--- config.mk ---
export PLATFORM = asap7
export DESIGN_NAME = cache_flush_sweep_engine
export DESIGN_NICKNAME = d
export VERILOG_FILES = /design/src/rtl/cache_flush_sweep_engine_pkg.sv /design/src/rtl/cache_flush_address_calc.sv /design/src/rtl/cache_flush_sweep_engine.sv
export SDC_FILE = /design/constraint.sdc
export NUM_CORES = 1
export LEC_CHECK = 0
export BUFFER_PORTS_ARGS = -buffer_cell BUFx2_ASAP7_75t_R
export CAP_MARGIN = 30
export CORE_UTILIZATION = 40
export CORNER = WC
export CTS_CLUSTER_DIAMETER = 5
export DETAILED_ROUTE_END_ITERATION = 8
export GPL_TIMING_DRIVEN = 0
export MAX_ROUTING_LAYER = M5
export PLACE_DENSITY = 0.58
export REMOVE_ABC_BUFFERS = 1
export SYNTH_ARGS = -nofsm -noshare
export SYNTH_HDL_FRONTEND = slang
export SYNTH_HIERARCHICAL = 1
export SYNTH_MINIMUM_KEEP_SIZE = 0
export SYNTH_SLANG_ARGS = --single-unit
--- constraint.sdc ---
# times in ps, capacitances in fF
create_clock -name ap_clk -period 1650 [get_ports ap_clk]
set_clock_uncertainty 10 [all_clocks]
set_input_delay 247.5 -clock ap_clk [delete_from_list [all_inputs] [get_ports ap_clk]]
set_output_delay 247.5 -clock ap_clk [all_outputs]
set_load 5 [all_outputs]
--- src/rtl/cache_flush_sweep_engine_pkg.sv ---
// Shared types and constants for the cache flush sweep engine.
// Cache geometry is passed to the modules as parameters, so nothing here is tied to one cache size.
package cache_flush_sweep_engine_pkg;

  typedef enum logic [1:0] {
    StIdle,
    StIssue,
    StDrain,
    StDone
  } sweep_state_e;

  localparam logic ModeLinear   = 1'b0;
  localparam logic ModeSetAlias = 1'b1;

  localparam int unsigned ReqAddrW = 64;

  typedef struct packed {
    logic                valid;
    logic [ReqAddrW-1:0] address;
  } sweep_req_t;

endpackage

--- src/rtl/cache_flush_address_calc.sv ---
// Combinational map from sweep mode and line counter to a line address.
// The parent module registers the result.
module cache_flush_address_calc
  import cache_flush_sweep_engine_pkg::*;
#(
  parameter int unsigned NUM_WAYS   = 4,
  parameter int unsigned CACHE_SIZE = 65536,
  parameter int unsigned LINE_BYTES = 64,
  parameter int unsigned ADDR_W     = 64,
  parameter int unsigned COUNT_W    = 11
) (
  input  logic               mode_i,
  input  logic [ADDR_W-1:0]  base_i,
  input  logic [COUNT_W-1:0] count_i,
  output logic [ADDR_W-1:0]  addr_o
);

  localparam int unsigned LineLog = $clog2(LINE_BYTES);
  localparam int unsigned WayLog  = $clog2(NUM_WAYS);
  localparam int unsigned NumSets = CACHE_SIZE >> (LineLog + WayLog);
  localparam int unsigned SetLog  = $clog2(NumSets);

  logic [ADDR_W-1:0] count_ext, way_idx, set_idx, offset;

  always_comb begin
    count_ext = ADDR_W'(count_i);
    way_idx   = count_ext & ADDR_W'(NUM_WAYS - 1);
    set_idx   = count_ext >> WayLog;
    // Ways vary fastest, so every way of a set is touched before moving to the next set
    if (mode_i == ModeSetAlias) begin
      offset = (set_idx << LineLog) + (way_idx << (LineLog + SetLog));
    end else begin
      offset = count_ext << LineLog;
    end
    addr_o = base_i + offset;
  end

endmodule

--- src/rtl/cache_flush_sweep_engine.sv ---
// Issues one line-sized read per cache line to evict the cache.
// Supports a limit on outstanding reads, waits for all responses, and can be aborted.
module cache_flush_sweep_engine
  import cache_flush_sweep_engine_pkg::*;
#(
  parameter int unsigned NUM_WAYS        = 4,
  parameter int unsigned CACHE_SIZE      = 65536,
  parameter int unsigned LINE_BYTES      = 64,
  parameter int unsigned ADDR_W          = 64,
  parameter int unsigned MAX_OUTSTANDING = 16,
  localparam int unsigned LineCount      = CACHE_SIZE / LINE_BYTES,
  localparam int unsigned CountW         = $clog2(LineCount) + 1
) (
  input  logic              ap_clk,
  input  logic              ap_rst_n,
  input  logic              start_in,
  input  logic              mode_in,
  input  logic [ADDR_W-1:0] base_address_in,
  input  logic [CountW-1:0] num_lines_in,
  input  logic              abort_in,
  output logic              req_valid_out,
  input  logic              req_ready_in,
  output logic [ADDR_W-1:0] req_address_out,
  input  logic              resp_valid_in,
  output logic              busy_out,
  output logic              done_out,
  output logic              aborted_out,
  output logic              error_out,
  output logic [CountW-1:0] issued_count_out
);

  localparam int unsigned OutW = $clog2(MAX_OUTSTANDING + 1);

  sweep_state_e      state_q, state_d;
  logic              mode_q, mode_d;
  logic [ADDR_W-1:0] base_q, base_d;
  logic [CountW-1:0] target_q, target_d, issued_q, issued_d, target_clamped;
  logic [OutW-1:0]   out_q, out_d;
  logic              req_valid_q, req_valid_d;
  logic [ADDR_W-1:0] req_addr_q, req_addr_d, calc_addr;
  logic              error_q, error_d, aborted_q, aborted_d;
  logic              start_acc, req_fire, resp_ok;

  assign start_acc = (state_q == StIdle) && start_in;
  // Abort masks a pending request immediately so nothing more transfers
  assign req_fire  = req_valid_q && !abort_in && req_ready_in;
  assign resp_ok   = resp_valid_in && (out_q != '0);
  assign target_clamped = ((num_lines_in == '0) || (num_lines_in > CountW'(LineCount)))
                          ? CountW'(LineCount) : num_lines_in;

  always_ff @(posedge ap_clk or negedge ap_rst_n) begin
    if (!ap_rst_n) begin
      state_q <= StIdle;
    end else begin
      state_q <= state_d;
    end
  end

  always_comb begin
    state_d = state_q;
    unique case (state_q)
      StIdle:  if (start_in) state_d = StIssue;
      StIssue: if (abort_in || (issued_q == target_q)) state_d = StDrain;
      StDrain: if (out_q == '0) state_d = StDone;
      StDone:  state_d = StIdle;
      default: state_d = StIdle;
    endcase
  end

  always_comb begin
    mode_d    = mode_q;
    base_d    = base_q;
    target_d  = target_q;
    issued_d  = issued_q + CountW'(req_fire);
    out_d     = out_q + OutW'(req_fire) - OutW'(resp_ok);
    error_d   = error_q;
    aborted_d = aborted_q;
    if (start_acc) begin
      mode_d    = mode_in;
      base_d    = base_address_in;
      target_d  = target_clamped;
      issued_d  = '0;
      out_d     = '0;
      error_d   = 1'b0;
      aborted_d = 1'b0;
    end
    if (resp_valid_in && (out_q == '0)) error_d = 1'b1;
    if ((state_q == StIssue) && abort_in) aborted_d = 1'b1;
    // First request appears one cycle after entering ISSUE, since state_q must already be ISSUE
    req_valid_d = (state_q == StIssue) && (state_d == StIssue) && (issued_d < target_q)
                  && (out_d < OutW'(MAX_OUTSTANDING));
    req_addr_d  = req_valid_d ? calc_addr : req_addr_q;
  end

  cache_flush_address_calc #(
    .NUM_WAYS  (NUM_WAYS),
    .CACHE_SIZE(CACHE_SIZE),
    .LINE_BYTES(LINE_BYTES),
    .ADDR_W    (ADDR_W),
    .COUNT_W   (CountW)
  ) u_addr_calc (
    .mode_i (mode_q),
    .base_i (base_q),
    .count_i(issued_d),
    .addr_o (calc_addr)
  );

  always_ff @(posedge ap_clk or negedge ap_rst_n) begin
    if (!ap_rst_n) begin
      mode_q      <= 1'b0;
      base_q      <= '0;
      target_q    <= '0;
      issued_q    <= '0;
      out_q       <= '0;
      req_valid_q <= 1'b0;
      req_addr_q  <= '0;
      error_q     <= 1'b0;
      aborted_q   <= 1'b0;
    end else begin
      mode_q      <= mode_d;
      base_q      <= base_d;
      target_q    <= target_d;
      issued_q    <= issued_d;
      out_q       <= out_d;
      req_valid_q <= req_valid_d;
      req_addr_q  <= req_addr_d;
      error_q     <= error_d;
      aborted_q   <= aborted_d;
    end
  end

  always_comb begin
    req_valid_out    = req_valid_q && !abort_in;
    req_address_out  = req_addr_q;
    busy_out         = (state_q != StIdle);
    done_out         = (state_q == StDone);
    aborted_out      = (state_q == StDone) && aborted_q;
    error_out        = error_q;
    issued_count_out = issued_q;
  end

endmodule

--- asap7_excerpts/config.mk ---
# Excerpt of asap7/config.mk
# A value set with ?= is a default, which the design's own settings replace.
export DONT_USE_CELLS          = *x1p*_ASAP7* *xp*_ASAP7*
export DONT_USE_CELLS          += SDF* ICG*
export IO_PLACER_H             ?= M4
export IO_PLACER_V             ?= M5
export PLACE_DENSITY ?= 0.60
export MIN_ROUTING_LAYER       ?= M2
export MIN_CLK_ROUTING_LAYER   ?= M4
export MAX_ROUTING_LAYER       ?= M7
--- asap7_excerpts/tech.lef ---
# Excerpt of asap7/lef/asap7_tech_1x_201209.lef
LAYER M2
  TYPE ROUTING ;
  DIRECTION HORIZONTAL ;
  WIDTH 0.018 ;
  PITCH 0.045 0.036 ;
END M2
LAYER M3
  TYPE ROUTING ;
  DIRECTION VERTICAL ;
  PITCH 0.036 ;
  WIDTH 0.018 ;
END M3
LAYER M4
  TYPE ROUTING ;
  DIRECTION HORIZONTAL ;
  PITCH 0.048 ;
  WIDTH 0.024 ;
END M4
LAYER M5
  TYPE ROUTING ;
  DIRECTION VERTICAL ;
  PITCH 0.048 ;
  WIDTH 0.024 ;
END M5
LAYER M6
  TYPE ROUTING ;
  DIRECTION HORIZONTAL ;
  PITCH 0.064 ;
  WIDTH 0.032 ;
END M6
LAYER M7
  TYPE ROUTING ;
  DIRECTION VERTICAL ;
  PITCH 0.064 ;
  WIDTH 0.032 ;
  TYPE ROUTING ;
  DIRECTION VERTICAL ;
END M7
# Excerpt of asap7/lef/asap7sc7p5t_28_R_1x_220121a.lef
SITE asap7sc7p5t
  CLASS CORE ;
  SIZE 0.054 BY 0.270 ;
END asap7sc7p5t
--- asap7_excerpts/setRC.tcl ---
# Excerpt of asap7/setRC.tcl
# kohm/um and fF/um, for estimates until the routed wires are extracted.
set_layer_rc -layer M2 -resistance 4.62311E-02 -capacitance 1.84542E-01
set_layer_rc -layer M3 -resistance 3.63251E-02 -capacitance 1.53955E-01
set_layer_rc -layer M4 -resistance 2.03083E-02 -capacitance 1.89434E-01
set_layer_rc -layer M5 -resistance 1.93005E-02 -capacitance 1.71593E-01
set_layer_rc -layer M6 -resistance 1.18619E-02 -capacitance 1.76146E-01
set_layer_rc -layer M7 -resistance 1.25311E-02 -capacitance 1.47030E-01
set_wire_rc -signal -resistance 3.23151E-02 -capacitance 1.73323E-01
set_wire_rc -clock -resistance 5.13971E-02 -capacitance 1.44549E-01
--- asap7_excerpts/cells.lib ---
/* An excerpt, not the whole library; the values are those that the flow read. It holds, for a
   selection of cell families, the type with the most instances after synthesis of the first run.
   Some cells of the worst setup path after layout of the first run are included. Delay tables are
   given for some arcs of that path. Where several tables fit an arc's edges, the slowest sets its
   delay; tables that set no delay on this path are left out. The other tables are samples, cut to
   their first index points. All files have the units and conditions of the first. Other cells,
   attributes and tables are omitted. */
/* asap7/lib/NLDM/asap7sc7p5t_AO_RVT_SS_nldm_211120.lib.gz */
library (asap7sc7p5t_AO_RVT_SS_nldm_211120) {
  delay_model : table_lookup;
  capacitive_load_unit (1,ff);
  leakage_power_unit : "1pW";
  time_unit : "1ps";
  voltage_unit : "1V";
  input_threshold_pct_fall : 50;
  input_threshold_pct_rise : 50;
  nom_temperature : 100;
  nom_voltage : 0.63;
  output_threshold_pct_fall : 50;
  output_threshold_pct_rise : 50;
  slew_lower_threshold_pct_fall : 10;
  slew_lower_threshold_pct_rise : 10;
  slew_upper_threshold_pct_fall : 90;
  slew_upper_threshold_pct_rise : 90;
  operating_conditions (PVT_0P63V_100C) {
    process : 1;
    temperature : 100;
    voltage : 0.63;
  }
  cell (AO21x1_ASAP7_75t_R) {
    area : 0.08748;
    leakage_power () {
      value : 1595.57;
    }
    pin (Y) {
      direction : output;
      function : "(A1 * A2) + (B)";
    }
    pin (A1) {
      direction : input;
      capacitance : 0.514506;
    }
    pin (A2) {
      direction : input;
      capacitance : 0.528252;
    }
    pin (B) {
      direction : input;
      capacitance : 0.529141;
    }
  }
}
/* asap7/lib/NLDM/asap7sc7p5t_INVBUF_RVT_SS_nldm_220122.lib.gz */
library (asap7sc7p5t_INVBUF_RVT_SS_nldm_211120) {
  cell (INVx1_ASAP7_75t_R) {
    area : 0.04374;
    leakage_power () {
      value : 707.158;
    }
    pin (Y) {
      direction : output;
      function : "!A";
    }
    pin (A) {
      direction : input;
      capacitance : 0.578766;
    }
  }
}
/* asap7/lib/NLDM/asap7sc7p5t_OA_RVT_SS_nldm_211120.lib.gz */
library (asap7sc7p5t_OA_RVT_SS_nldm_211120) {
  lu_table_template (delay_template_7x7_x1) {
    variable_1 : input_net_transition;
    variable_2 : total_output_net_capacitance;
  }
  cell (OA21x2_ASAP7_75t_R) {
    area : 0.10206;
    pin (Y) {
      direction : output;
      function : "(A1 * B) + (A2 * B)";
      timing () {
        related_pin : "A2";
        timing_sense : positive_unate;
        timing_type : combinational;
        cell_rise (delay_template_7x7_x1) {
          index_1 ("5, 10, 20, 40, 80, 160, 320");
          index_2 ("1.44, 2.88, 5.76, 11.52, 23.04, 46.08, 92.16");
          values ( \
            "29.5848, 35.3592, 45.4641, 64.3641, 101.466, 175.329, 322.85", \
            "31.1378, 36.9426, 47.0642, 66.0335, 103.02, 176.994, 324.393", \
            "34.4244, 40.1702, 50.2731, 69.1992, 106.305, 180.182, 327.698", \
            "40.7443, 46.4653, 56.5357, 75.4078, 112.544, 186.43, 333.962", \
            "50.5105, 56.3339, 66.6191, 85.5884, 122.577, 196.467, 344.012", \
            "64.0367, 69.9439, 80.5234, 99.415, 136.62, 210.302, 357.714", \
            "82.2653, 89.0499, 99.8085, 118.842, 156.047, 230.186, 377.94" \
          );
        }
      }
    }
    pin (A1) {
      direction : input;
      capacitance : 0.513005;
    }
    pin (A2) {
      direction : input;
      capacitance : 0.542924;
    }
    pin (B) {
      direction : input;
      capacitance : 0.531608;
    }
  }
}
/* asap7/lib/NLDM/asap7sc7p5t_SEQ_RVT_SS_nldm_220123.lib */
library (asap7sc7p5t_SEQ_RVT_SS_nldm_220123) {
  power_lut_template (passive_power_template_7x1) {
    variable_1 : input_transition_time;
  }
  cell (DFFASRHQNx1_ASAP7_75t_R) {
    area : 0.37908;
    leakage_power () {
      value : 4004.39;
    }
    pin (QN) {
      direction : output;
      function : "IQN";
    }
    pin (CLK) {
      direction : input;
      capacitance : 0.433982;
      internal_power () {
        when : "(!D * !RESETN * !SETN * !QN)";
        rise_power (passive_power_template_7x1) {
          index_1 ("5, 10, 20");
          values ( \
            "0.212268, 0.210696, 0.208206" \
          );
        }
      }
    }
    pin (D) {
      direction : input;
      capacitance : 0.527811;
    }
    pin (RESETN) {
      direction : input;
      capacitance : 0.704025;
    }
    pin (SETN) {
      direction : input;
      capacitance : 1.02641;
    }
    ff (IQN,IQNN) {
      clear : "!SETN";
      clocked_on : "CLK";
      next_state : "!D";
      preset : "!RESETN";
    }
  }
}
/* asap7/lib/NLDM/asap7sc7p5t_SIMPLE_RVT_SS_nldm_211120.lib.gz */
library (asap7sc7p5t_SIMPLE_RVT_SS_nldm_211120) {
  lu_table_template (delay_template_7x7_x1) {
    variable_1 : input_net_transition;
    variable_2 : total_output_net_capacitance;
  }
  cell (AND2x2_ASAP7_75t_R) {
    area : 0.08748;
    leakage_power () {
      value : 2258.46;
    }
    pin (Y) {
      direction : output;
      function : "(A * B)";
    }
    pin (A) {
      direction : input;
      capacitance : 0.447496;
    }
    pin (B) {
      direction : input;
      capacitance : 0.490388;
    }
  }
  cell (AND4x2_ASAP7_75t_R) {
    area : 0.11664;
    pin (Y) {
      direction : output;
      function : "(A * B * C * D)";
      timing () {
        related_pin : "A";
        timing_sense : positive_unate;
        timing_type : combinational;
        cell_rise (delay_template_7x7_x1) {
          index_1 ("5, 10, 20, 40, 80, 160, 320");
          index_2 ("1.44, 2.88, 5.76, 11.52, 23.04, 46.08, 92.16");
          values ( \
            "48.07, 55.5509, 67.5425, 88.1507, 126.199, 200.412, 348.117", \
            "49.1332, 56.5801, 68.6117, 89.378, 127.352, 201.566, 349.277", \
            "51.4875, 58.9017, 70.9281, 91.5529, 129.62, 203.83, 351.567", \
            "57.2098, 64.5856, 76.6289, 97.2283, 135.272, 209.485, 357.228", \
            "68.5383, 75.9417, 88.0075, 108.602, 146.668, 220.881, 368.626", \
            "85.4302, 93.1015, 105.38, 126.348, 164.771, 239.056, 386.755", \
            "110.501, 118.59, 131.247, 152.385, 190.876, 265.397, 413.401" \
          );
        }
      }
    }
    pin (A) {
      direction : input;
      capacitance : 0.551918;
    }
    pin (B) {
      direction : input;
      capacitance : 0.510145;
    }
    pin (C) {
      direction : input;
      capacitance : 0.506516;
    }
    pin (D) {
      direction : input;
      capacitance : 0.524189;
    }
  }
  cell (XOR2x2_ASAP7_75t_R) {
    area : 0.16038;
    pin (Y) {
      direction : output;
      function : "(A * !B) + (!A * B)";
      timing () {
        related_pin : "A";
        timing_sense : negative_unate;
        timing_type : combinational;
        when : "B";
        cell_rise (delay_template_7x7_x1) {
          index_1 ("5, 10, 20, 40, 80, 160, 320");
          index_2 ("1.44, 2.88, 5.76, 11.52, 23.04, 46.08, 92.16");
          values ( \
            "47.5605, 53.5612, 63.8942, 82.9844, 120.149, 194.052, 341.592", \
            "49.1874, 55.1275, 65.463, 84.6079, 121.832, 195.676, 343.227", \
            "52.5122, 58.5064, 68.843, 87.9281, 125.101, 199.002, 346.553", \
            "58.6494, 64.6361, 74.9699, 94.0631, 131.24, 205.132, 352.692", \
            "67.591, 73.5733, 83.9488, 103.033, 140.192, 214.093, 361.64", \
            "80.065, 86.0556, 96.3892, 115.474, 152.555, 226.491, 374.028", \
            "97.1441, 103.199, 113.57, 132.699, 169.881, 243.663, 391.264" \
          );
        }
      }
    }
    pin (A) {
      direction : input;
      capacitance : 0.847255;
    }
    pin (B) {
      direction : input;
      capacitance : 0.901156;
    }
  }
}
== Word level (Yosys, flattened, before mapping) ==
Cells that the tools add are included.
Widths: inputs -> output; s select.
Storage, ports and cells
  output and inout bits: 80
  flip-flop bits (word level): 161
  bits of input ports: 82
  logic and storage cells: 54
Operators by class
  add/subtract/negate cells: 5
  $lt $le $gt $ge: 3
  multiplexer cells: 11
  reductions and logical operators: 20
  equality and inequality tests: 5
Operators with widths (count)
  $add 64x64->64: 1
  $mux 11: 2
  $add 15x16->17: 1
  $mux 17: 1
  $add 11x1->11: 1
  $eq 11x11->1: 1
  $gt 11x11->1 const B: 1
  $logic_not 11->1: 1
  $lt 11x11->1: 1
  $logic_and 1x1->1: 10
  $pmux 2 s4: 1
  $mux 2: 3
  $reduce_bool 2->1: 3
  $add 5x1->5: 1
  $logic_not 5->1: 1
  $lt 5x5->1 const B: 1
  $mux 5: 1
  $reduce_bool 5->1: 1
  $sub 5x1->5: 1
  $eq 2x1->1 const B: 2
  $eq 2x2->1 const B: 2
  $mux 1: 3
  $logic_not 2->1: 1
  $logic_or 1x1->1: 2
  $logic_not 1->1: 1

== Depth between registers and ports, before layout ==
Gate-level depths: netlist of the first run.
  word-level depth: 8
  mapped depth: 20

== Modules after synthesis ==
The synthesis of the first run kept the hierarchy.
By module, submodules not included
  cache_flush_sweep_engine: times used 1, cells an instance 825, area each 120.970 um^2
  cache_flush_address_calc: times used 1, cells an instance 259, area each 29.962 um^2

== Least setup slack after synthesis of the first run ==
OpenSTA, ideal clock, no wires.
  kind: input to register
  start: input abort_in
  end: register req_addr_q[63] (netlist: req_address_out[63])
  arrival time: 1063.7 ps
  cell stages on the path: 19
  slack: 535.7 ps
  path buffers: 2
  library setup time: 40.5 ps
  data required time: 1599.5 ps
  cell sequence: OR2x2 > BUFx2 > OR3x1 > BUFx6f > OR4x1 > XNOR2x1 > NAND2x1 > INVx1 > XOR2x2 > OA21x2 > XOR2x1 > AND2x2 > AND4x1 > AO211x2 > AND5x2 > AND5x1 > XOR2x1 > NAND2x1 > OAI22x1
Between the ends
  longest elaborated chain between the ends: 8
  elaborated cells on any way between the ends: 20
Ends and longest elaborated chain
  from (decl): RTL line cache_flush_sweep_engine.sv:20  | input logic abort_in,
  $logic_not 1->1 *: RTL line cache_flush_sweep_engine.sv:46  | assign req_fire = req_valid_q && !abort_in && req_ready_in;
  $logic_and 1x1->1 * (2 in series): RTL line cache_flush_sweep_engine.sv:46
  $add 11x1->11 *: RTL line cache_flush_sweep_engine.sv:74  | issued_d = issued_q + CountW'(req_fire);
  $mux 11 *: RTL line cache_flush_sweep_engine.sv:78  | if (start_acc) begin
  net issued_d[10]: RTL line cache_flush_sweep_engine.sv:37  | logic [CountW-1:0] target_q, target_d, issued_q, issued_d, target_clamped;
  $add 15x16->17: RTL line cache_flush_address_calc.sv:31  | offset = (set_idx << LineLog) + (way_idx << (LineLog + SetLog));
  $mux 17 *: RTL line cache_flush_address_calc.sv:30  | if (mode_i == ModeSetAlias) begin
  $add 64x64->64 *: RTL line cache_flush_address_calc.sv:35  | addr_o = base_i + offset;
  net calc_addr[63]: RTL line cache_flush_sweep_engine.sv:40  | logic [ADDR_W-1:0] req_addr_q, req_addr_d, calc_addr;
  to (signal assigned): RTL line cache_flush_sweep_engine.sv:126  | req_addr_q <= req_addr_d;
  to (decl): RTL line cache_flush_sweep_engine.sv:40
Mark *: on every way through the listed nets, which the timed path passes. The rest lies on a longest branch.
A chain may end at the register's enable or synchronous reset.

== Final worst setup path of the first run ==
  start: register issued_q[0] (netlist: issued_count_out[0])
  end: register req_addr_q[63] (netlist: req_address_out[63])
Between the ends
  elaborated cells on any way between the ends: 14
RTL lines
  from (decl): RTL line cache_flush_sweep_engine.sv:37
  from (signal assigned): RTL line cache_flush_sweep_engine.sv:123  | issued_q <= issued_d;
  $add 11x1->11 *: RTL line cache_flush_sweep_engine.sv:74
  $mux 11 *: RTL line cache_flush_sweep_engine.sv:78
  net issued_d[10]: RTL line cache_flush_sweep_engine.sv:37
  $add 15x16->17: RTL line cache_flush_address_calc.sv:31
  $mux 17 *: RTL line cache_flush_address_calc.sv:30
  $add 64x64->64 *: RTL line cache_flush_address_calc.sv:35
  net calc_addr[63]: RTL line cache_flush_sweep_engine.sv:40
Marked as above.

== Use of the excerpt's cells after synthesis of the first run ==
Instances and area
  INVx1: count 165, area of all instances 7.217 um^2
  DFFASRHQNx1: count 161, area of all instances 61.032 um^2
  AND2x2: count 114, area of all instances 9.973 um^2
  AO21x1: count 97, area of all instances 8.486 um^2
  XOR2x2: count 68, area of all instances 10.906 um^2
  OA21x2: count 17, area of all instances 1.735 um^2
  AND4x2: count 4, area of all instances 0.467 um^2
  types not in the excerpt (42): count 458, area of all instances 51.117 um^2
  all cells: count 1084, area of all instances 150.932 um^2

== Worst setup path after layout of the first run, arc by arc ==
With extracted wires. A load is pins plus wire; the timer also models wire resistance, so a delay can differ from the table's value at that load.
Launch
  kind: register to register
  clock arrival at the launching flip-flop: 126.3 ps
Arc by arc
  DFFASRHQNx1: timing arc CLK->QN, transitions rise->fall, input wire delay 0.0 ps, input slew 24.0 ps, fanout 8, load capacitance 6.59 fF, arc delay 135.5 ps, arrival at the output 261.9 ps
  OR4x1: timing arc D->Y, transitions fall->fall, input wire delay 0.4 ps, input slew 97.7 ps, fanout 2, load capacitance 1.61 fF, arc delay 77.6 ps, arrival at the output 339.9 ps
  OR3x1: timing arc C->Y, transitions fall->fall, input wire delay 0.1 ps, input slew 33.5 ps, fanout 12, load capacitance 10.49 fF, arc delay 100.8 ps, arrival at the output 440.8 ps
  OR4x1: timing arc C->Y, transitions fall->fall, input wire delay 2.7 ps, input slew 121.8 ps, fanout 2, load capacitance 2.11 fF, arc delay 84.5 ps, arrival at the output 528.0 ps
  XNOR2x1: timing arc B->Y, transitions fall->fall, input wire delay 0.2 ps, input slew 40.2 ps, fanout 1, load capacitance 0.98 fF, arc delay 39.0 ps, arrival at the output 567.3 ps
  NAND2x1: timing arc B->Y, transitions fall->rise, input wire delay 0.0 ps, input slew 21.6 ps, fanout 3, load capacitance 2.68 fF, arc delay 31.1 ps, arrival at the output 598.4 ps
  INVx1: timing arc A->Y, transitions rise->fall, input wire delay 0.1 ps, input slew 49.6 ps, fanout 4, load capacitance 3.18 fF, arc delay 36.2 ps, arrival at the output 634.7 ps
  XOR2x2: timing arc A->Y, transitions fall->rise, input wire delay 0.5 ps, input slew 42.8 ps, fanout 1, load capacitance 0.70 fF, arc delay 56.2 ps, arrival at the output 691.4 ps
  OA21x2: timing arc A2->Y, transitions rise->rise, input wire delay 0.1 ps, input slew 15.1 ps, fanout 3, load capacitance 3.19 fF, arc delay 39.6 ps, arrival at the output 731.0 ps
  XOR2x1: timing arc B->Y, transitions rise->rise, input wire delay 0.2 ps, input slew 33.1 ps, fanout 5, load capacitance 3.78 fF, arc delay 53.8 ps, arrival at the output 785.0 ps
  AND4x2: timing arc A->Y, transitions rise->rise, input wire delay 0.8 ps, input slew 67.7 ps, fanout 1, load capacitance 0.68 fF, arc delay 61.2 ps, arrival at the output 846.9 ps
  OA211x2: timing arc A2->Y, transitions rise->rise, input wire delay 0.1 ps, input slew 21.3 ps, fanout 1, load capacitance 0.92 fF, arc delay 39.6 ps, arrival at the output 886.5 ps
  AO211x2: timing arc C->Y, transitions rise->rise, input wire delay 0.1 ps, input slew 18.6 ps, fanout 4, load capacitance 3.81 fF, arc delay 43.6 ps, arrival at the output 930.2 ps
  AND5x2: timing arc E->Y, transitions rise->rise, input wire delay 0.9 ps, input slew 38.1 ps, fanout 3, load capacitance 3.18 fF, arc delay 71.4 ps, arrival at the output 1002.5 ps
  AND5x1: timing arc E->Y, transitions rise->rise, input wire delay 0.4 ps, input slew 39.3 ps, fanout 1, load capacitance 2.25 fF, arc delay 74.8 ps, arrival at the output 1077.7 ps
  XOR2x1: timing arc B->Y, transitions rise->rise, input wire delay 0.6 ps, input slew 47.6 ps, fanout 1, load capacitance 0.95 fF, arc delay 39.4 ps, arrival at the output 1117.7 ps
  NAND2x1: timing arc A->Y, transitions rise->fall, input wire delay 0.0 ps, input slew 27.6 ps, fanout 1, load capacitance 0.95 fF, arc delay 17.2 ps, arrival at the output 1134.9 ps
  OAI22x1: timing arc B1->Y, transitions fall->rise, input wire delay 0.1 ps, input slew 17.4 ps, fanout 1, load capacitance 0.74 fF, arc delay 20.9 ps, arrival at the output 1155.9 ps
End of the path
  arrival time: 1156.0 ps
  data required time: 1731.9 ps
  slack: 575.9 ps

==> results of run 1 <==
worst register-to-register path, stage delays in order (launching register included):
cell and delay [ps]:
DFFASRHQNx1 136, OR4x1 78, OR3x1 101, OR4x1 87, XNOR2x1 39, NAND2x1 31
INVx1 36, XOR2x2 57, OA21x2 40, XOR2x1 54, AND4x2 62, OA211x2 40
AO211x2 44, AND5x2 72, AND5x1 75, XOR2x1 40, NAND2x1 17, OAI22x1 21
cell usage after synthesis, types with 3 or more instances:
| cell type | count |
|---|---|
| XOR2x1 | 3 |
| MAJx2 | 11 |
| NAND2x1 | 82 |
| OR2x2 | 6 |
| BUFx3 | 11 |
| AO21x1 | 97 |
| AO21x2 | 3 |
| AOI22x1 | 3 |
| BUFx2 | 43 |
| BUFx12f | 6 |
| INVx1 | 165 |
| AND2x2 | 114 |
| AOI21x1 | 4 |
| OA211x2 | 7 |
| AO221x1 | 6 |
| OA31x2 | 5 |
| AND5x1 | 15 |
| XOR2x2 | 68 |
| OAI22x1 | 62 |
| OR5x1 | 4 |
| AND4x2 | 4 |
| NOR2x1 | 12 |
| DFFASRHQNx1 | 161 |
| OR4x1 | 17 |
| AND4x1 | 38 |
| AND3x1 | 58 |
| OR3x1 | 12 |
| OA21x2 | 17 |
| BUFx6f | 5 |
| OAI21x1 | 5 |
| XNOR2x2 | 13 |
routing by layer:
metal	wire [µm]	part of all wire [%]	vias to the layer above
M7	0	0	-
M4	266	7.6	100
M2	1410	40	5939
M3	1710	49	525
M6	0	0	0
M1	-	-	4073
M5	96	2.8	0
kinds of logic after synthesis:
group	after synthesis	synth area share, %
simple gates	366	22.5
buf+inv	234	9.24
compound gates	223	17.4
flops	161	40.4
xor+xnor	86	9.19
fa+ha+maj	13	1.23
other cells	1	0.0290
registers in the layout (all words and copies together) (netlist names):
register          count
base_q               64
issued_count_out     11
target_q             11
state_q               2
req_address_out      64
out_q                 5
req_valid_q           1
mode_q                1
error_out             1
aborted_q             1
power groups by stage:
stage | Sequential (mW) | Clock, mW | Combinational, mW
2_1_floorplan | 0.171 | 0 | 0.218
3_3_place_gp | 0.174 | 0 | 0.271
3_5_place_dp | 0.175 | 0 | 0.279
4_1_cts | 0.173 | 0.0827 | 0.280
5_1_grt | 0.175 | 0.0857 | 0.292
6_report | 0.172 | 0.0815 | 0.278
area by class of cell:
type                       count  area (µm²)  area share (%)
multi-input combinational    688        75.9            42.2
timing repair buffer         201        19.1            10.6
tie                          161        7.04            3.92
clock buffer                  25        4.65            2.59
sequential                   161        61.0            33.9
inverter                     167        7.33            4.08
tap                          142        4.14            2.30
clock inverter                 7       0.539           0.300
through the flow:
step                hold slack, ps  cell area (µm²)  utilization (%)  setup slack [ps]  instances
finish                        72.4              180             48.4               576       1552
global route                  75.0              180             48.4               543       1552
CTS                           73.2              180             48.4               575       1552
detailed placement            73.5              175             47.0               451       1520
global placement              72.6              167             45.0              -339       1480
floorplan                     70.1              151                -             -21.1       1177
final timing paths:
kind | startpoint | end | slack (ps) | depth (start not counted)
min | req_address_out[40]$_DFFE_PN0P_ | req_address_out[40]$_DFFE_PN0P_ | 72 | 1
max reg2reg | issued_count_out[0]$_DFF_PN0_ | req_address_out[63]$_DFFE_PN0P_ | 576 | 17
min reg2reg | req_address_out[40]$_DFFE_PN0P_ | req_address_out[40]$_DFFE_PN0P_ | 72 | 1
max in group asynchronous | ap_rst_n | issued_count_out[10]$_DFF_PN0_ | 1375 | 2
max | issued_count_out[0]$_DFF_PN0_ | req_address_out[63]$_DFFE_PN0P_ | 576 | 17
min in group asynchronous | ap_rst_n | req_address_out[28]$_DFFE_PN0P_ | 111 | 1
==> impl_metrics.toml, run 1 <==
[detailed_routing]
finalWirelength_mm = 3.48
routedWlPerCell_um = 2.24
num_vias = 10637
drtAntennaViolNets = 0
drt-initial-drc-count = 259
drc = 0
drt-vias-per-instance = 6.85
first_pass_iters = 5

[global_route]
gr-max-usage-layer = "M2"
m3_usage_pct = 18.7
grt_use_total_pct = 12.1
gr-usage-m2_pct = 21.9
grtUsagem4_pct = 2.45
grt_max_degree = 63
grt_pass1_wl_mm = 5.37
grt_pass1_vias = 9802
overflow = 0

[power_and_ir_drop]
clock_power_share_pct = 15.3
powerDensity_nw_per_um2 = 2960
p_switching_mw = 0.213
sw_frac_of_total_pct = 40.0
design_power_total_mw = 0.532
seqPwrFrac_pct = 32.4
leakage_nw = 1960
combPwrFrac_pct = 52.2
p_int_mw = 0.317
ir_drop_mv = 0.798

[run_status]
status = "completed"

[clock_tree]
clock_latency_ps = 128
cts_tree = "done"
cts_setup_buffers = 0
numCtsBuffers = 17
holdBufCountCts = 0
ctsHtreeMaxLevel = 4
clk_pin_slew_ps = 24
clk_path_buf_depth = 2
clock_sinks = 161
cts_resized = 0
cts_root_buffer = "BUFx4"

[timing]
finalCritPeriodShare_pct = 65.1
min_period_ps = 1074
rsz0062_at_grt = "no"
tightest_slew_ps = 185
max_slew_margin_pct = 42.1
finalSetupViolCount = 0
fin_setup_tns_ps = 0
fmax_ghz = 0.931
drv_slew = 0
hold_viol_final = 0

[cells_and_area]
n_antenna_cell = 0
fillers = 2007
final_common_cell = "INVx1"
final_cell_mix = "INVx1, BUFx2, DFFASRHQNx1, TIEHIx1, AND2x2"
nets = 1481
drive_above_1_share_pct = 35.0
areaGrowthSynthToFinish_pct = 19.1

[logic_synthesis]
synth_warnings = 33
yosys_most_used_dff = "DFFASRHQNx1"
synth.area.top_cells = "DFFASRHQNx1, XOR2x2, AND2x2"
avgSynthCellArea_um2 = 0.139
synth_top_area_share_pct = 40.4
yosysTopAreaCell = "DFFASRHQNx1"
synthArstFlopShare_pct = 100
netlist_instances = 1084
yosysSeqAreaShare_pct = 40.4
synth-seq-cells = 161
ys_types = 49
syn_area_um2 = 151

[place]
port_buffers = 161
post-dp-hpwl_mm = 2.68
gp_congestion = 0.587

[setup_path]
cpLargestDelayFamily = "simple AND/OR/NAND/NOR gates"
critical_path.max_stage_delay_ps = 136
worst_ep_required_time_ps = 1732
cp_max_fo = 12
critPathSlowestCell = "DFFASRHQNx1"
end_kind = "flip-flop"
cp.arrival_ps = 1156
start_kind = "flip-flop"
path_cells = "OR4x1 -> OR3x1 -> OR4x1 -> XNOR2x1 -> NAND2x1 -> INVx1 -> XOR2x2 -> OA21x2 -> XOR2x1 -> AND4x2 -> OA211x2 -> AO211x2 -> AND5x2 -> AND5x1 -> XOR2x1 -> NAND2x1 -> OAI22x1"
cp.buffers_inverters = 1
critPathKind = "reg2reg"

[min_path]
hold_class = "reg2reg"

[floorplan]
die_h_um = 21.4
ioPinCount = 162
die_area_um2 = 459
fp-row-count = 71
die_width_um = 21.4
initial_core_util_pct = 40.6
core-area_um2 = 372

[run]
maxCapViolations = 0
(Power assumes the default switching activity.)
==> inputs of run 2 (changes only) <==
--- a/config.mk
+++ b/config.mk
@@ -13,7 +13,7 @@
 export DETAILED_ROUTE_END_ITERATION = 8
 export GPL_TIMING_DRIVEN = 0
 export MAX_ROUTING_LAYER = M5
-export PLACE_DENSITY = 0.58
+export PLACE_DENSITY = 0.6
 export REMOVE_ABC_BUFFERS = 1
 export SYNTH_ARGS = -nofsm -noshare
 export SYNTH_HDL_FRONTEND = slang
==> constraint.sdc (replaced) <==
# times in ps, capacitances in fF
create_clock -name ap_clk -period 960 [get_ports ap_clk]
set_clock_uncertainty 10 [all_clocks]
set_input_delay 144 -clock ap_clk [delete_from_list [all_inputs] [get_ports ap_clk]]
set_output_delay 144 -clock ap_clk [all_outputs]
set_load 5 [all_outputs]
==> impl_metrics.toml, run 2 (synthesis results as in run 1) <==
[global_route]
grt_pass1_wl_mm = 5.41
grt_pass1_vias = 10042
overflow = 0
grt_max_degree = 51
grt_use_total_pct = 12.1

[timing]
finalCritPeriodShare_pct = 97.7
tightest_slew_ps = 175
fmax_ghz = 1.07
finalSetupViolCount = 0
drv_slew = 0
holdWs_ps = 28.0
hold_viol_final = 0
min_period_ps = 938
max_slew_margin_pct = 45.2
fin_setup_tns_ps = 0

[power_and_ir_drop]
leakage_nw = 2030
ir_drop_mv = 1.40
powerDensity_nw_per_um2 = 5020

[detailed_routing]
routedWlPerCell_um = 2.21
finalWirelength_mm = 3.49
first_pass_iters = 4
num_vias = 10893
drc = 0
drt-vias-per-instance = 6.89
drtAntennaViolNets = 0
drt-initial-drc-count = 218

[clock_tree]
clk_path_buf_depth = 2
cts_tree = "done"
cts_root_buffer = "BUFx4"
clock_sinks = 161
clock_latency_ps = 129
clk_pin_slew_ps = 25
ctsHtreeMaxLevel = 4
numCtsBuffers = 17

[place]
port_buffers = 161
dp_cells = 1522
post-dp-hpwl_mm = 2.69
gp_congestion = 0.575

[run_status]
status = "completed"

[floorplan]
fp-row-count = 71
die_h_um = 21.4
core-area_um2 = 372
ioPinCount = 162
die_width_um = 21.4
die_area_um2 = 459
initial_core_util_pct = 40.6

[setup_path]
cpMostUsedCell = "AO21x1"
worst_ep_required_time_ps = 1067
cpLargestDelayFamily = "compound AO/OA/AOI/OAI gates"
cp.buffers_inverters = 2
critPathKind = "reg2reg"
cp.arrival_ps = 1044
end_kind = "flip-flop"
critPathSlowestCell = "DFFASRHQNx1"
cp_max_fo = 7
path_cells = "BUFx2 -> OR2x2 -> OA31x2 -> OR3x1 -> INVx1 -> AND2x2 -> AO21x1 -> NAND2x1 -> FAx1 -> MAJx2 -> MAJx2 -> AO21x1 -> AO21x1 -> AO221x2 -> AND4x1 -> XOR2x2 -> OR3x1 -> OA22x2"
start_kind = "flip-flop"
critical_path.max_stage_delay_ps = 94

[cells_and_area]
nets = 1510
layout.cells.non_filler = 1581
final_cell_mix = "BUFx2, INVx1, DFFASRHQNx1, TIEHIx1, AND2x2"
register_area_um2 = 61.0
areaGrowthSynthToFinish_pct = 21.0
final_util_pct = 49.2
n_antenna_cell = 0
multiInputGateArea_um2 = 76.4
final_common_cell = "BUFx2"
fillers = 2011
drive_above_1_share_pct = 37.0

[run]
maxCapViolations = 0

[min_path]
hold_class = "in2async"
-- run 2: cell types whose count changed in the layout (fill, tap and decap cells not counted), moves of 2 or more --
cell,delta
BUFx8,-2
AND3x2,+3
INVx3,-2
BUFx6f,+4
INVx4,+5
BUFx10,-2
AND3x1,-3
BUFx2,+23
-- run 2: where the power goes --
group	switching, mW	internal, mW	total, mW
sequential	0.0422	0.250	0.292
clock	0.0631	0.0721	0.135
combinational	0.265	0.222	0.489
-- run 2: path summary, 6_finish.rpt --
kind                                              endpoint                             from  cells after the start  slack [ps]
setup / recovery           req_address_out[62]$_DFFE_PN0P_    issued_count_out[0]$_DFF_PN0_                     18          22
hold / removal                      base_q[44]$_DFFE_PN0P_                         ap_rst_n                      2          28
setup reg to reg           req_address_out[62]$_DFFE_PN0P_    issued_count_out[0]$_DFF_PN0_                     18          22
hold reg to reg            req_address_out[41]$_DFFE_PN0P_  req_address_out[41]$_DFFE_PN0P_                      1          72
max in group asynchronous            base_q[4]$_DFFE_PN0P_                         ap_rst_n                      4         745
min in group ap_clk                  aborted_q$_DFFE_PN0P_                         abort_in                      3          45
-- run 2: area by class of cell --
type | instances | area share (%)
multi-input cells | 688 | 41.8
flip-flops and latches | 161 | 33.4
repair buffers | 230 | 11.9
inverters | 167 | 4.02
tie cells | 161 | 3.85
well taps | 142 | 2.27
clock buffers | 21 | 2.20
clock inverters | 11 | 0.519
-- run 2: routing by layer --
metal,routed length [µm],GRT usage (%),up-vias
M2,1410,21.9,6114
M4,253,2.32,94
M5,83,2.18,0
M7,0,-,-
M3,1740,19.0,550
M6,0,-,0
M1,-,-,4135
-- run 2: stage by stage --
stage               power [mW]  setup slack [ps]  instance area, µm²
floorplan                0.668              -608                 151
global placement         0.764              -932                 167
detailed placement       0.779              -128                 175
CTS                      0.921              3.04                 182
global route             0.953             -2.28                 183
finish                   0.917              22.4                 183
-- run 2: what timing repair did --
item | CTS | global route
pin swaps | 2 | 9
setup buffers | 16 | 10
hold buffers | 0 | 1
gates resized for setup | 8 | 5
hold endpoints to repair | 0 | 13
gates cloned | 0 | 0
endpoints found under the setup margin | 52 | 19
==> inputs of run 3 (changes only) <==
--- a/config.mk
+++ b/config.mk
@@ -14,6 +14,7 @@
 export GPL_TIMING_DRIVEN = 0
 export MAX_ROUTING_LAYER = M5
 export PLACE_DENSITY = 0.6
+export RECOVER_POWER = 100
 export REMOVE_ABC_BUFFERS = 1
 export SYNTH_ARGS = -nofsm -noshare
 export SYNTH_HDL_FRONTEND = slang
==> impl_metrics.toml, run 3 (synthesis results as in run 1) <==
[detailed_routing]
drt-initial-drc-count = 203
drtAntennaViolNets = 0
drt-vias-per-instance = 6.89
finalWirelength_mm = 3.50
num_vias = 10893
routedWlPerCell_um = 2.21
first_pass_iters = 4
drc = 0

[cells_and_area]
final_common_cell = "BUFx2"
drive_above_1_share_pct = 36.8
nets = 1510
layout.cells.non_filler = 1581
n_antenna_cell = 0
final_cell_mix = "BUFx2, INVx1, DFFASRHQNx1, TIEHIx1, AND2x2"
areaGrowthSynthToFinish_pct = 19.3
fillers = 2028
finalInstanceArea_um2 = 180

[setup_path]
path_cells = "OR4x1 -> OR3x2 -> OR4x1 -> XNOR2x1 -> NAND2x1 -> INVx2 -> XOR2x2 -> OA21x2 -> XOR2x1 -> AND2x2 -> AND4x1 -> AO211x2 -> AND5x2 -> AND5x2 -> XOR2x1 -> NAND2x1 -> OAI22x1"
critical_path.max_stage_delay_ps = 97
cp.buffers_inverters = 1
cpLargestDelayFamily = "simple AND/OR/NAND/NOR gates"
cp.arrival_ps = 1019
critPathSlowestCell = "DFFASRHQNx1"
cp_max_fo = 4
worst_ep_required_time_ps = 1042
end_kind = "flip-flop"
start_kind = "flip-flop"
rr_startpoint = "issued_count_out[3]$_DFF_PN0_"
reg2reg_slack_ps = 23
r2r_end = "req_address_out[63]$_DFFE_PN0P_"
critPathKind = "reg2reg"
r2r_cells = 17

[global_route]
grt_pass1_vias = 10042
gr-max-usage-layer = "M2"
grtUsagem4_pct = 2.32
grt_use_total_pct = 12.1
grt_max_degree = 51
overflow = 0
m3_usage_pct = 19.0
grt_pass1_wl_mm = 5.41
gr-usage-m2_pct = 21.9

[min_path]
holdCritStartpoint = "abort_in"
hold_class = "in2reg"
holdPathStages = 3
holdPathEnd = "aborted_q$_DFFE_PN0P_"

[clock_tree]
clk_path_buf_depth = 2
ctsHtreeMaxLevel = 4
clock_sinks = 161
clock_latency_ps = 128
cts_tree = "done"
numCtsBuffers = 17
clk_pin_slew_ps = 25
cts_root_buffer = "BUFx4"

[timing]
holdWs_ps = 45.3
hold_viol_final = 0
drv_slew = 97
finalSetupViolCount = 0
fin_setup_tns_ps = 0
finalCritPeriodShare_pct = 97.6
max_slew_margin_pct = -12.3
tightest_slew_ps = 359
fmax_ghz = 1.07
min_period_ps = 937

[floorplan]
die_h_um = 21.4
die_width_um = 21.4
die_area_um2 = 459
ioPinCount = 162
initial_core_util_pct = 40.6
fp-row-count = 71
core-area_um2 = 372

[run_status]
status = "complete, but fails checks"
violations = "max-slew violations"

[power_and_ir_drop]
powerDensity_nw_per_um2 = 5030
leakage_nw = 1950
design_power_total_mw = 0.906
ir_drop_mv = 1.40

[run]
maxCapViolations = 0

[place]
dp_cells = 1522
gp_congestion = 0.575
dpl_cell_area_um2 = 175
port_buffers = 161
post-dp-hpwl_mm = 2.69
-- run 3: cell count changes in the layout (fill, tap and decap cells not counted) --
| cell | change |
|---|---|
| AND3x1 | +1 |
| AND3x2 | -1 |
| BUFx12 | -1 |
| BUFx2 | +21 |
| BUFx24 | -3 |
| BUFx3 | -1 |
| BUFx6f | -15 |
| BUFx8 | -1 |
| NAND3x1 | +1 |
| NAND3x2 | -1 |
-- run 3: what timing repair did --
action | in CTS | in global routing
endpoints found under the hold margin | 0 | 13
hold buffers | 0 | 1
setup endpoints to repair | 52 | 19
gates resized for setup | 8 | 5
pin swaps | 2 | 9
setup buffers | 16 | 10
-- run 3: tightest hold or removal path: cells and delay by family --
family,cells,cell delay [ps]
buffers and inverters,1,28
AO/OA/AOI/OAI,1,15
AND/OR/NAND/NOR,1,18
-- run 3: final cells by class --
class	count	area, µm²	share of cell area [%]
Clock buffer	21	4.02	2.23
Clock inverter	11	0.948	0.526
Inverter	167	7.35	4.08
Multi-Input combinational cell	688	76.2	42.3
Sequential cell	161	61.0	33.9
Tap cell	142	4.14	2.30
Tie cell	161	7.04	3.91
Timing Repair Buffer	230	19.3	10.7
-- run 3: worst max-delay path by stage --
stage                                  startpoint                               to  slack [ps]  cells after the start
finish              issued_count_out[3]$_DFF_PN0_  req_address_out[63]$_DFFE_PN0P_          23                     17
global route        issued_count_out[3]$_DFF_PN0_  req_address_out[63]$_DFFE_PN0P_          -3                     17
CTS                 issued_count_out[0]$_DFF_PN0_  req_address_out[62]$_DFFE_PN0P_           3                     17
detailed placement                       abort_in  req_address_out[63]$_DFFE_PN0P_        -128                     18
global placement                         start_in   req_address_out[0]$_DFFE_PN0P_        -932                      7
floorplan                                abort_in   req_address_out[0]$_DFFE_PN0P_        -608                     16
-- run 3: per-stage QoR --
stage | setup WS, ps | util [%]
2_1_floorplan | -608 | -
6_report | 22.7 | 48.5
4_1_cts | 3.04 | 48.9
3_3_place_gp | -932 | 45.0
5_1_grt | -2.86 | 48.5
3_5_place_dp | -128 | 47.1
-- run 3: power by group --
part / switching, mW / internal, mW
clock network: 0.0629 / 0.0721
logic: 0.264 / 0.213
registers: 0.0421 / 0.250
-- run 3: routing by layer --
metal,vias up,routed length (µm)
M4,95,245
M7,-,0
M3,545,1750
M5,0,84
M1,4136,-
M6,0,0
M2,6117,1420
